--- config.mk ---
export PLATFORM = ihp-sg13g2
export DESIGN_NAME = hword_lsu
export DESIGN_NICKNAME = d
export VERILOG_FILES = /design/src/rtl/hword_lsu.sv
export SDC_FILE = /design/constraint.sdc
export NUM_CORES = 1
export LEC_CHECK = 0
export ABC_AREA = 1
export BUFFER_PORTS_ARGS = -buffer_cell sg13g2_buf_2
export CORE_ASPECT_RATIO = 2
export CORE_UTILIZATION = 40
export CTS_CLUSTER_DIAMETER = 200
export DETAILED_ROUTE_END_ITERATION = 6
export SETUP_SLACK_MARGIN = 0.05
export SLEW_MARGIN = 20
export SYNTH_ARGS = -nofsm -noshare
export SYNTH_HDL_FRONTEND = slang
export SYNTH_SLANG_ARGS = --single-unit
--- constraint.sdc ---
create_clock -name clk -period 2.9 [get_ports clk]
set_input_delay 0.145 -clock clk [delete_from_list [all_inputs] [get_ports clk]]
set_output_delay 0.145 -clock clk [all_outputs]
set_load 0.02 [all_outputs]
--- src/rtl/hword_lsu.sv ---
// Load/store sequencer between a CPU data-access port and a half-word RAM port.
// Byte/half/word accesses are split into 1-3 legal RAM beats; loads are merged and extended.
module hword_lsu #(
    parameter int ADDR_WIDTH = 16
) (
    input  logic                  clk,
    input  logic                  rst_n,
    input  logic                  req_valid,
    output logic                  req_ready,
    input  logic                  req_write,
    input  logic [1:0]            req_size,
    input  logic                  req_signed,
    input  logic [ADDR_WIDTH-1:0] req_addr,
    input  logic [31:0]           req_wdata,
    output logic                  resp_valid,
    output logic                  resp_error,
    output logic [31:0]           resp_rdata,
    output logic [ADDR_WIDTH-1:0] mem_addr,
    output logic [15:0]           mem_wdata,
    output logic [1:0]            mem_wenable,
    input  logic [15:0]           mem_rdata
);

    localparam logic [1:0] S_IDLE = 2'd0;
    localparam logic [1:0] S_BEAT = 2'd1;
    localparam logic [1:0] S_RESP = 2'd2;

    // Handshake: a request transfers on a rising edge where req_valid && req_ready;
    // resp_valid is a single-cycle pulse with no back-pressure.
    logic [1:0]            state_q;
    logic                  write_q;
    logic [1:0]            size_q;
    logic                  signed_q;
    logic                  error_q;
    logic [ADDR_WIDTH-1:0] addr_q;
    logic [31:0]           wdata_q;
    logic [31:0]           asm_q;
    logic [1:0]            ptr_q;

    logic [2:0]            total;
    logic [2:0]            remain;
    logic [2:0]            beat_bytes;
    logic [ADDR_WIDTH-1:0] beat_addr;
    logic                  beat_half;
    logic                  beat_last;
    logic                  in_beat;
    logic [31:0]           wshift;
    logic [15:0]           rdata_m;
    logic [31:0]           ins;
    logic [31:0]           ext;

    // ptr_q counts bytes already transferred; a beat is a half only when it is
    // even-aligned and at least two bytes remain, which yields every legal plan.
    always_comb begin
        case (size_q)
            2'b00:   total = 3'd1;
            2'b01:   total = 3'd2;
            default: total = 3'd4;
        endcase
        remain     = total - {1'b0, ptr_q};
        beat_addr  = addr_q + ADDR_WIDTH'(ptr_q);
        beat_half  = !beat_addr[0] && (remain >= 3'd2);
        beat_bytes = beat_half ? 3'd2 : 3'd1;
        beat_last  = (remain == beat_bytes);
        wshift     = wdata_q >> {ptr_q, 3'b000};
        rdata_m    = beat_half ? mem_rdata : {8'h00, mem_rdata[7:0]};
        ins        = {16'h0000, rdata_m} << {ptr_q, 3'b000};
        case (size_q)
            2'b00:   ext = {{24{signed_q & asm_q[7]}}, asm_q[7:0]};
            2'b01:   ext = {{16{signed_q & asm_q[15]}}, asm_q[15:0]};
            default: ext = asm_q;
        endcase
    end

    assign in_beat     = (state_q == S_BEAT);
    assign req_ready   = (state_q == S_IDLE);
    assign resp_valid  = (state_q == S_RESP);
    assign resp_error  = resp_valid && error_q;
    assign resp_rdata  = (resp_valid && !write_q && !error_q) ? ext : 32'h0;
    assign mem_addr    = in_beat ? beat_addr : '0;
    assign mem_wenable = (in_beat && write_q) ? (beat_half ? 2'b11 : 2'b01) : 2'b00;
    assign mem_wdata   = (in_beat && write_q) ? (beat_half ? wshift[15:0] : {8'h00, wshift[7:0]})
                                              : 16'h0000;

    always_ff @(posedge clk or negedge rst_n) begin
        if (!rst_n) begin
            state_q  <= S_IDLE;
            write_q  <= 1'b0;
            size_q   <= 2'b00;
            signed_q <= 1'b0;
            error_q  <= 1'b0;
            addr_q   <= '0;
            wdata_q  <= 32'h0;
            asm_q    <= 32'h0;
            ptr_q    <= 2'd0;
        end else begin
            case (state_q)
                S_IDLE: begin
                    if (req_valid) begin
                        write_q  <= req_write;
                        size_q   <= req_size;
                        signed_q <= req_signed;
                        addr_q   <= req_addr;
                        wdata_q  <= req_wdata;
                        asm_q    <= 32'h0;
                        ptr_q    <= 2'd0;
                        error_q  <= (req_size == 2'b11);
                        state_q  <= (req_size == 2'b11) ? S_RESP : S_BEAT;
                    end
                end
                S_BEAT: begin
                    if (!write_q) asm_q <= asm_q | ins;
                    if (beat_last) state_q <= S_RESP;
                    else           ptr_q   <= ptr_q + beat_bytes[1:0];
                end
                S_RESP:  state_q <= S_IDLE;
                default: state_q <= S_IDLE;
            endcase
        end
    end

endmodule

==> results.sh, run 1 <==
export IMPL_ir_worst_vdd_uv=6080
export IMPL_syn_area_um2=8560
export IMPL_synthCells=536
export IMPL_cp_arrival_ps=2130
export IMPL_place_congestion=0.537
export IMPL_dieArea_um2=33500
export IMPL_hp_class="in -> reg"
export IMPL_synth_comb_area_leader="simple AND/OR/NAND/NOR gates"
export IMPL_core_region_area_um2=21000
export IMPL_cts_setup_buffers=0
export IMPL_rows=54
export IMPL_reg2reg_to="asm_q[28]"
export IMPL_ys_seq_area_frac=0.509
export IMPL_fp_dieH_um=242
export IMPL_wl_per_cell_um=28.1
export IMPL_setup_violations_final=0
export IMPL_slew_viol_final=0
export IMPL_drv_fanout=1
export IMPL_grt_max_degree=17
export IMPL_path_buf_inv=1
export IMPL_grt_antenna_before_repair=0
export IMPL_ys_ff_latch=89
export IMPL_tns_ps=0
export IMPL_cts_sinks=89
export IMPL_synth_xor_area_frac=0.00678
export IMPL_cap_violations=0
export IMPL_cts_inserted_buffers=17
export IMPL_drt_iter0_drc=281
export IMPL_clock_skew_ps=5.58
export IMPL_power_mw=5.64
export IMPL_grt_pass1_wl_mm=31.7
export IMPL_critical_path_class="reg -> out"
export IMPL_outcome="finished with violations"
export IMPL_clk_latency_ps=300
export IMPL_critPathRequiredTime_ps=2760
export IMPL_antenna_cells=0
export IMPL_cpPeakStageDelay_ps=250
export IMPL_hold_viol_final=0
export IMPL_final_layout_size_suffix_gt1_frac=0.223
export IMPL_min_to="addr_q[9]"
export IMPL_p_leak_nw=688
export IMPL_crit_family="simple AND/OR/NAND/NOR gates"
export IMPL_cp_end_kind="output port"
export IMPL_ys_warnings_count=1
export IMPL_dp_hpwl_mm=16.8
export IMPL_violations="fanout limit"
export IMPL_syn_num_nets=607
export IMPL_final_common_cell="buf_2"
export IMPL_power_density_nw_per_um2=514
export IMPL_rsz0062_at_grt="no"
export IMPL_max_freq_mhz=439
export IMPL_viasPerCell=6.01
export IMPL_crit_path_start="ptr_q[0]"
export IMPL_hold_depth=3
export IMPL_cts_resized=0
export IMPL_tap_cell_count=0
export IMPL_port_buffers=139
export IMPL_fin_crit_ps=2280
export IMPL_crit_chain="nand2_2 > o21ai_1 > nand3_1 > nor3_2 > nand3_1 > nor3_2 > nand3_1 > nor3_2 > nand2_2 > nand2b_2 > nor2b_2 > buf_2"
export IMPL_synthSimpleGateAreaFrac=0.190
export IMPL_start_util=0.408
export IMPL_grt_ovfl_total=0
export IMPL_min_from="req_addr[9]"
export IMPL_cp_slowest_cell="dfrbpq_1"
export IMPL_grt_usage=0.0865
export IMPL_path_max_fanout=7
export IMPL_synth_cell_type_count=24
export IMPL_vias=4430
export IMPL_num_nets_final=803
export IMPL_dr_pass1_iters=4
export IMPL_muxShareOfSynthArea=0.104
export IMPL_io_pins=140
export IMPL_drc=0
export IMPL_ant_nets=0
export IMPL_layout_common_cells="buf_2, dfrbpq_1, a21oi_1, nor2_1, nand2_1"
export IMPL_tightest_slew_ps=379
export IMPL_max_slew_margin_rel=0.849
export IMPL_crit_path_start_kind="flip-flop"
export IMPL_cts_max_level=4
export IMPL_cts_tree="built"
export IMPL_grt_pass1_vias=4439
export IMPL_clkSlewWorstSetupHoldPaths_ps=30
export IMPL_clockBufferDepth=2
export IMPL_routed_wl_mm=20.7
export IMPL_timing_rr_start="ptr_q[1]"
export IMPL_avgSynthCellArea_um2=16.0
export IMPL_syn_to_final_growth_pct=28.1
export IMPL_final_period_utilization=0.786
export IMPL_reg2reg_depth=12
export IMPL_die_width_um=138
export IMPL_cts_root_buffer="buf_8"
export IMPL_rrSetupSlack_ps=1080
export IMPL_synth_compound_area_frac=0.135
layout make-up:
cell class              count  area [µm²]
multi-input cells         374        3720
fillers                  1236       10000
clock inverters             7        38.1
repair buffers            206        1860
inverters                  44         240
flip-flops and latches     89        4360
clock buffers              17         749
sequential cells by signal (all words and copies together) (netlist names):
| signal | cells |
|---|---|
| error_q | 1 |
| ptr_q | 2 |
| signed_q | 1 |
| addr_q | 16 |
| wdata_q | 32 |
| state_q | 2 |
| write_q | 1 |
| asm_q | 32 |
| size_q | 2 |
worst max path at each step:
stage	endpoint	slack (ps)	depth (start not counted)
after floorplan	mem_addr[15]	1260	12
after global placement	mem_addr[15]	1020	12
after detailed placement	mem_addr[15]	940	12
after CTS	mem_addr[15]	630	12
after global routing	mem_addr[15]	390	12
final	mem_addr[15]	620	12
cells in the mapped netlist (all sizes together):
library cell / count / area (µm²)
xor2: 1 / 14.5
nand2b: 17 / 160
dfrbpq: 89 / 4360
nor2: 73 / 533
nand2: 65 / 479
inv: 44 / 240
a21oi: 77 / 699
a221oi: 8 / 116
buf: 29 / 236
o21ai: 17 / 154
nand3: 14 / 127
a22oi: 17 / 184
mux2: 49 / 889
nor2b: 14 / 131
xnor2: 3 / 43.5
nor3: 19 / 194
tightest hold or removal path, delay by kind of cell:
| family | cells | cell delay [ps] |
|---|---|---|
| compound gates | 1 | 30 |
| buf+inv | 1 | 60 |
| simple gates | 1 | 60 |
power by group:
part	switching (mW)	total, mW	internal [mW]
combinational	1.03	1.78	0.751
sequential	0.235	2.64	2.41
clock	0.386	1.22	0.832
total	1.65	5.64	3.99
stage by stage:
step / worst slack, ps / hold slack (ps) / instances / utilization / cell area, µm²
final: 621 / 26.2 / 737 / 0.523 / 11000
after global routing: 390 / 0.129 / 737 / 0.523 / 11000
after CTS: 631 / 7.39 / 725 / 0.514 / 10800
after detailed placement: 939 / 275 / 701 / 0.476 / 9980
after global placement: 1020 / 272 / 701 / 0.476 / 9980
after floorplan: 1260 / 242 / 536 / - / 8560
routing by layer:
metal | vias up | track usage | wire length, µm
Metal1 | 2276 | - | -
Metal5 | - | 0 | 0
Metal4 | 0 | 0.00546 | 691
Metal2 | 2058 | 0.237 | 11400
Metal3 | 96 | 0.119 | 8640
kinds of logic after synthesis:
| logic type | after synthesis |
|---|---|
| AOI/OAI and AO/OA | 119 |
| xor gates and xnor gates | 4 |
| buffers and inverters | 73 |
| DFF | 89 |
| muxes | 49 |
| and+or+nand+nor | 202 |
repair_timing:
action | 4_1_cts | 5_1_grt
setup endpoints to repair | 0 | 0
hold buffers | 0 | 12
hold endpoints to repair | 0 | 12
Power figures use the tool's default switching activity.
==> run 2: changes to the inputs <==
PLACE_DENSITY = 0.66   (was unset)
clock period = 1.9 ns   (was 2.9 ns; I/O delays follow)
==> run 2 against run 1 <==
Against the previous run: the flow finishes with violations (fanout limit, setup timing); clock-buffer cell count is the same; final cell count grew 9.5%; critical path depth grew 1; combinational power increased by 67%.
==> results.sh, run 2 (same netlist as run 1, synthesis figures left out) <==
export IMPL_outcome="finished with violations"
export IMPL_violations="fanout limit, setup timing"
export IMPL_crit_chain="nand2_2 > o21ai_1 > nand3_1 > nor3_2 > nand3_1 > nor3_2 > nand3_1 > nor3_2 > buf_2 > nand3_1 > nand2_1 > nor2b_2 > buf_8"
export IMPL_num_nets_final=873
export IMPL_io_pins=140
export IMPL_core_region_area_um2=21000
export IMPL_antenna_cells=0
export IMPL_cpMostUsedCell="nand3_1"
export IMPL_dr_pass1_iters=5
export IMPL_dieArea_um2=33500
export IMPL_port_buffers=139
export IMPL_grt_pass1_wl_mm=33.9
export IMPL_fp_dieH_um=242
export IMPL_path_max_fanout=3
export IMPL_worst_hold_slack_ps=10.3
export IMPL_rows=54
export IMPL_cts_max_level=4
export IMPL_cts_inserted_buffers=17
export IMPL_cap_violations=0
export IMPL_setup_violations_final=3
export IMPL_wl_metal3_mm=9.05
export IMPL_grt_antenna_before_repair=0
export IMPL_fin_util=0.571
export IMPL_die_width_um=138
export IMPL_path_buf_inv=2
export IMPL_crit_family="simple AND/OR/NAND/NOR gates"
export IMPL_final_layout_size_suffix_gt1_frac=0.239
export IMPL_grt_max_degree=17
export IMPL_cp_slowest_cell="dfrbpq_2"
export IMPL_cp_arrival_ps=1870
export IMPL_routed_wl_mm=22.3
export IMPL_cts_sinks=89
export IMPL_clkSlewWorstSetupHoldPaths_ps=30
export IMPL_max_freq_mhz=509
export IMPL_clk_latency_ps=300
export IMPL_slew_viol_final=0
export IMPL_cts_root_buffer="buf_8"
export IMPL_grt_ovfl_total=0
export IMPL_drt_iter0_drc=384
export IMPL_vias=4840
export IMPL_tightest_slew_ps=364
export IMPL_power_density_nw_per_um2=741
export IMPL_max_slew_margin_rel=0.855
export IMPL_layout_common_cells="buf_2, dfrbpq_1, a21oi_1, buf_1, nor2_1"
export IMPL_fin_crit_ps=1960
export IMPL_grt_usage=0.0918
export IMPL_cts_tree="built"
export IMPL_place_congestion=0.555
export IMPL_cpPeakStageDelay_ps=190
export IMPL_final_period_utilization=1.03
export IMPL_viasPerCell=6.00
export IMPL_metal4_length_mm=1.03
export IMPL_drv_fanout=1
export IMPL_clock_skew_ps=9.04
export IMPL_ant_nets=0
export IMPL_critPathRequiredTime_ps=1800
export IMPL_cp_end_kind="output port"
export IMPL_hp_class="in -> reg"
export IMPL_crit_path_start_kind="flip-flop"
export IMPL_dp_hpwl_mm=17.2
export IMPL_hold_viol_final=0
export IMPL_wl_per_cell_um=27.7
export IMPL_top_regs="asm_q (32), wdata_q (32), addr_q (16)"
export IMPL_critical_path_class="reg -> out"
export IMPL_tap_cell_count=0
export IMPL_wl_metal2_mm=12.3
export IMPL_rsz0062_at_grt="yes"
export IMPL_setup_ws_ps=-64.8
export IMPL_syn_to_final_growth_pct=40.0
export IMPL_final_common_cell="buf_2"
export IMPL_start_util=0.408
export IMPL_ir_worst_vdd_uv=6840
export IMPL_p_leak_nw=653
export IMPL_grt_pass1_vias=4898
export IMPL_clockBufferDepth=2
export IMPL_drc=0
[run 2: path summary, 6_finish.rpt]
path / end / slack (ps) / start / depth (start not counted)
min in group asynchronous: asm_q[30] / 60 / rst_n / 1
hold reg to reg: asm_q[12] / 280 / asm_q[12] / 2
hold / removal: wdata_q[2] / 10 / req_wdata[2] / 2
setup reg to reg: ptr_q[1] / 210 / ptr_q[1] / 14
max in group asynchronous: wdata_q[8] / 1240 / rst_n / 4
setup / recovery: mem_addr[15] / -60 / addr_q[0] / 13
[run 2: final cells by class]
type / instances / area [µm²]
Clock buffer: 17 / 749
Timing Repair Buffer: 276 / 2800
Fill cell: 1129 / 8990
Sequential cell: 89 / 4370
Clock inverter: 7 / 38.1
Multi-Input combinational cell: 374 / 3780
Inverter: 44 / 250
[run 2: worst register-to-register path: stages (launching register included)]
cell and delay, ps:
dfrbpq_2 190, buf_2 120, inv_1 70, xnor2_1 130, nand2_1 70, o21ai_1 140
nand2_2 120, nand2_1 50, nand2_1 90, nand2_1 80, xnor2_1 90, nand2_1 60
nand2_1 80, nand2_1 120, o21ai_1 130
[run 2: stage by stage]
step	std cells	area (µm²)	setup slack, ps	setup TNS (ps)	total power [mW]
global route	807	12000	-265	-1000	9.33
finish	807	12000	-64.8	-133	8.87
floorplan	536	8560	307	0	5.83
detailed placement	707	10000	62.6	0	6.80
CTS	801	11900	-118	-337	8.81
global placement	707	10000	105	0	6.70
[run 2: report_power, final]
group	internal (mW)	switching, mW	total, mW
Combinational	1.29	1.68	2.97
Clock	1.27	0.596	1.87
Sequential	3.68	0.359	4.04
Total	6.24	2.63	8.87
[run 2: metal layers]
metal,up-vias,GRT usage,part of all wire
Metal3,178,0.127,0.40
Metal2,2255,0.254,0.55
Metal5,-,0,0
Metal1,2407,-,-
Metal4,0,0.00420,0.046
[run 2: what timing repair did]
action,CTS,global route
resized for setup,13,14
hold endpoints to repair,51,3
setup endpoints to repair,13,23
setup buffers,18,10
pin swaps,11,10
hold buffers,52,3
==> run 3: changes to the inputs <==
CTS_CLUSTER_DIAMETER = unset   (was 200)
PLACE_DENSITY = unset   (was 0.66)
clock period = 2.25 ns   (was 1.9 ns; I/O delays follow)
==> run 3 against run 2 <==
Against the previous run: the flow finishes with violations (fanout limit); via count fell by 7.8%; clock power decreased by 17%; first-iteration DRC count fell by 28%; register-to-register slack improved by 210 ps; critical path depth down 1; combinational power is 21% lower; worst setup slack better by 160 ps; hold slack improved by 4.9 ps; clock skew shrank 5.8 ps; global-route usage down 0.44 points; critical path type unchanged.
==> results.sh, run 3 (same netlist as run 1, synthesis figures left out) <==
export IMPL_rsz0062_at_grt="yes"
export IMPL_critical_path_class="reg -> out"
export IMPL_tns_ps=0
export IMPL_clk_latency_ps=290
export IMPL_rows=54
export IMPL_grt_pass1_vias=4608
export IMPL_slew_viol_final=0
export IMPL_critPathRequiredTime_ps=2140
export IMPL_rrSetupSlack_ps=420
export IMPL_clockBufferDepth=2
export IMPL_cts_tree="built"
export IMPL_hold_viol_final=0
export IMPL_fin_util=0.548
export IMPL_place_congestion=0.532
export IMPL_hp_class="in -> reg"
export IMPL_wl_per_cell_um=26.9
export IMPL_vias=4464
export IMPL_grt_usage=0.0874
export IMPL_tap_cell_count=0
export IMPL_ant_nets=0
export IMPL_path_max_fanout=6
export IMPL_drv_fanout=1
export IMPL_fp_dieH_um=242
export IMPL_p_leak_nw=664
export IMPL_cap_violations=0
export IMPL_fin_crit_ps=2160
export IMPL_cts_sinks=89
export IMPL_dieArea_um2=33500
export IMPL_cts_inserted_buffers=17
export IMPL_top_regs="asm_q (32), wdata_q (32), addr_q (16)"
export IMPL_crit_path_start_kind="flip-flop"
export IMPL_setup_violations_final=0
export IMPL_io_pins=140
export IMPL_max_freq_mhz=464
export IMPL_fill_cells=1196
export IMPL_viasPerCell=5.75
export IMPL_drc=0
export IMPL_tightest_slew_ps=377
export IMPL_clock_skew_ps=3.21
export IMPL_grt_ovfl_total=0
export IMPL_cp_end_kind="output port"
export IMPL_grt_antenna_before_repair=0
export IMPL_ir_worst_vdd_uv=10900
export IMPL_grt_max_degree=17
export IMPL_violations="fanout limit"
export IMPL_final_period_utilization=0.958
export IMPL_num_nets_final=843
export IMPL_worst_hold_slack_ps=15.2
export IMPL_antenna_cells=0
export IMPL_cts_max_level=4
export IMPL_grt_pass1_wl_mm=32.3
export IMPL_drt_iter0_drc=277
export IMPL_cp_arrival_ps=2040
export IMPL_final_layout_size_suffix_gt1_frac=0.223
export IMPL_power_density_nw_per_um2=636
export IMPL_die_width_um=138
export IMPL_dp_hpwl_mm=16.6
export IMPL_layout_common_cells="buf_2, dfrbpq_1, a21oi_1, buf_1, nor2_1"
export IMPL_port_buffers=139
export IMPL_cts_root_buffer="buf_8"
export IMPL_final_common_cell="buf_2"
export IMPL_syn_to_final_growth_pct=34.3
export IMPL_core_region_area_um2=21000
export IMPL_outcome="finished with violations"
export IMPL_start_util=0.408
export IMPL_routed_wl_mm=20.9
export IMPL_max_slew_margin_rel=0.849
export IMPL_clkSlewWorstSetupHoldPaths_ps=30
export IMPL_dr_pass1_iters=4
==> run 3: timing repair <==
action	in CTS	in global routing
setup endpoints to repair	1	10
endpoints found under the hold margin	33	2
hold buffers	33	2
gates resized for setup	0	9
pin swaps	1	9
setup buffers	1	15
==> run 3: cell type report <==
class	count	area, µm²	share of cell area
sequential	89	4360	0.380
timing repair buffer	246	2360	0.205
inverter	44	243	0.0212
clock buffer	17	749	0.0652
clock inverter	7	38.1	0.00331
multi-input combinational	374	3740	0.326
==> run 3: final timing paths <==
kind / from / depth (start not counted) / endpoint
max in group asynchronous: rst_n / 3 / addr_q[9]
worst max-delay path: ptr_q[0] / 12 / mem_addr[14]
worst min register to register: asm_q[13] / 2 / asm_q[13]
worst min-delay path: req_addr[5] / 3 / addr_q[5]
min in group asynchronous: rst_n / 1 / asm_q[4]
worst max register to register: ptr_q[1] / 12 / asm_q[14]
==> run 3: metrics by stage <==
stage | setup slack (ps) | total power, mW | cell area [µm²] | std cells
after floorplan | 639 | 4.92 | 8560 | 536
after global placement | 412 | 5.63 | 9990 | 702
after detailed placement | 344 | 5.70 | 9990 | 702
after CTS | 51.5 | 7.31 | 11300 | 760
after global routing | -88.4 | 7.74 | 11500 | 777
final | 93.6 | 7.32 | 11500 | 777
==> run 3: critical path: stages, from the launching register on <==
cell	delay, ps
dfrbpq_2	220
nand2_2	70
o21ai_1	140
nand3_1	170
nor3_2	150
nand3_1	170
nor3_2	150
nand3_1	150
nor3_2	180
buf_1	110
o21ai_1	60
nor2b_1	70
buf_2	110
==> run 3: layer usage <==
layer / vias to the layer above / routed length (µm) / GRT usage
Metal3: 110 / 8620 / 0.122
Metal5: - / 0 / 0
Metal1: 2353 / - / -
Metal2: 2001 / 11400 / 0.242
Metal4: 0 / 931 / 0.00140
==> run 3: where the power goes <==
part / switching (mW) / internal, mW
clock: 0.484 / 1.07
combinational: 1.33 / 1.02
sequential: 0.306 / 3.11
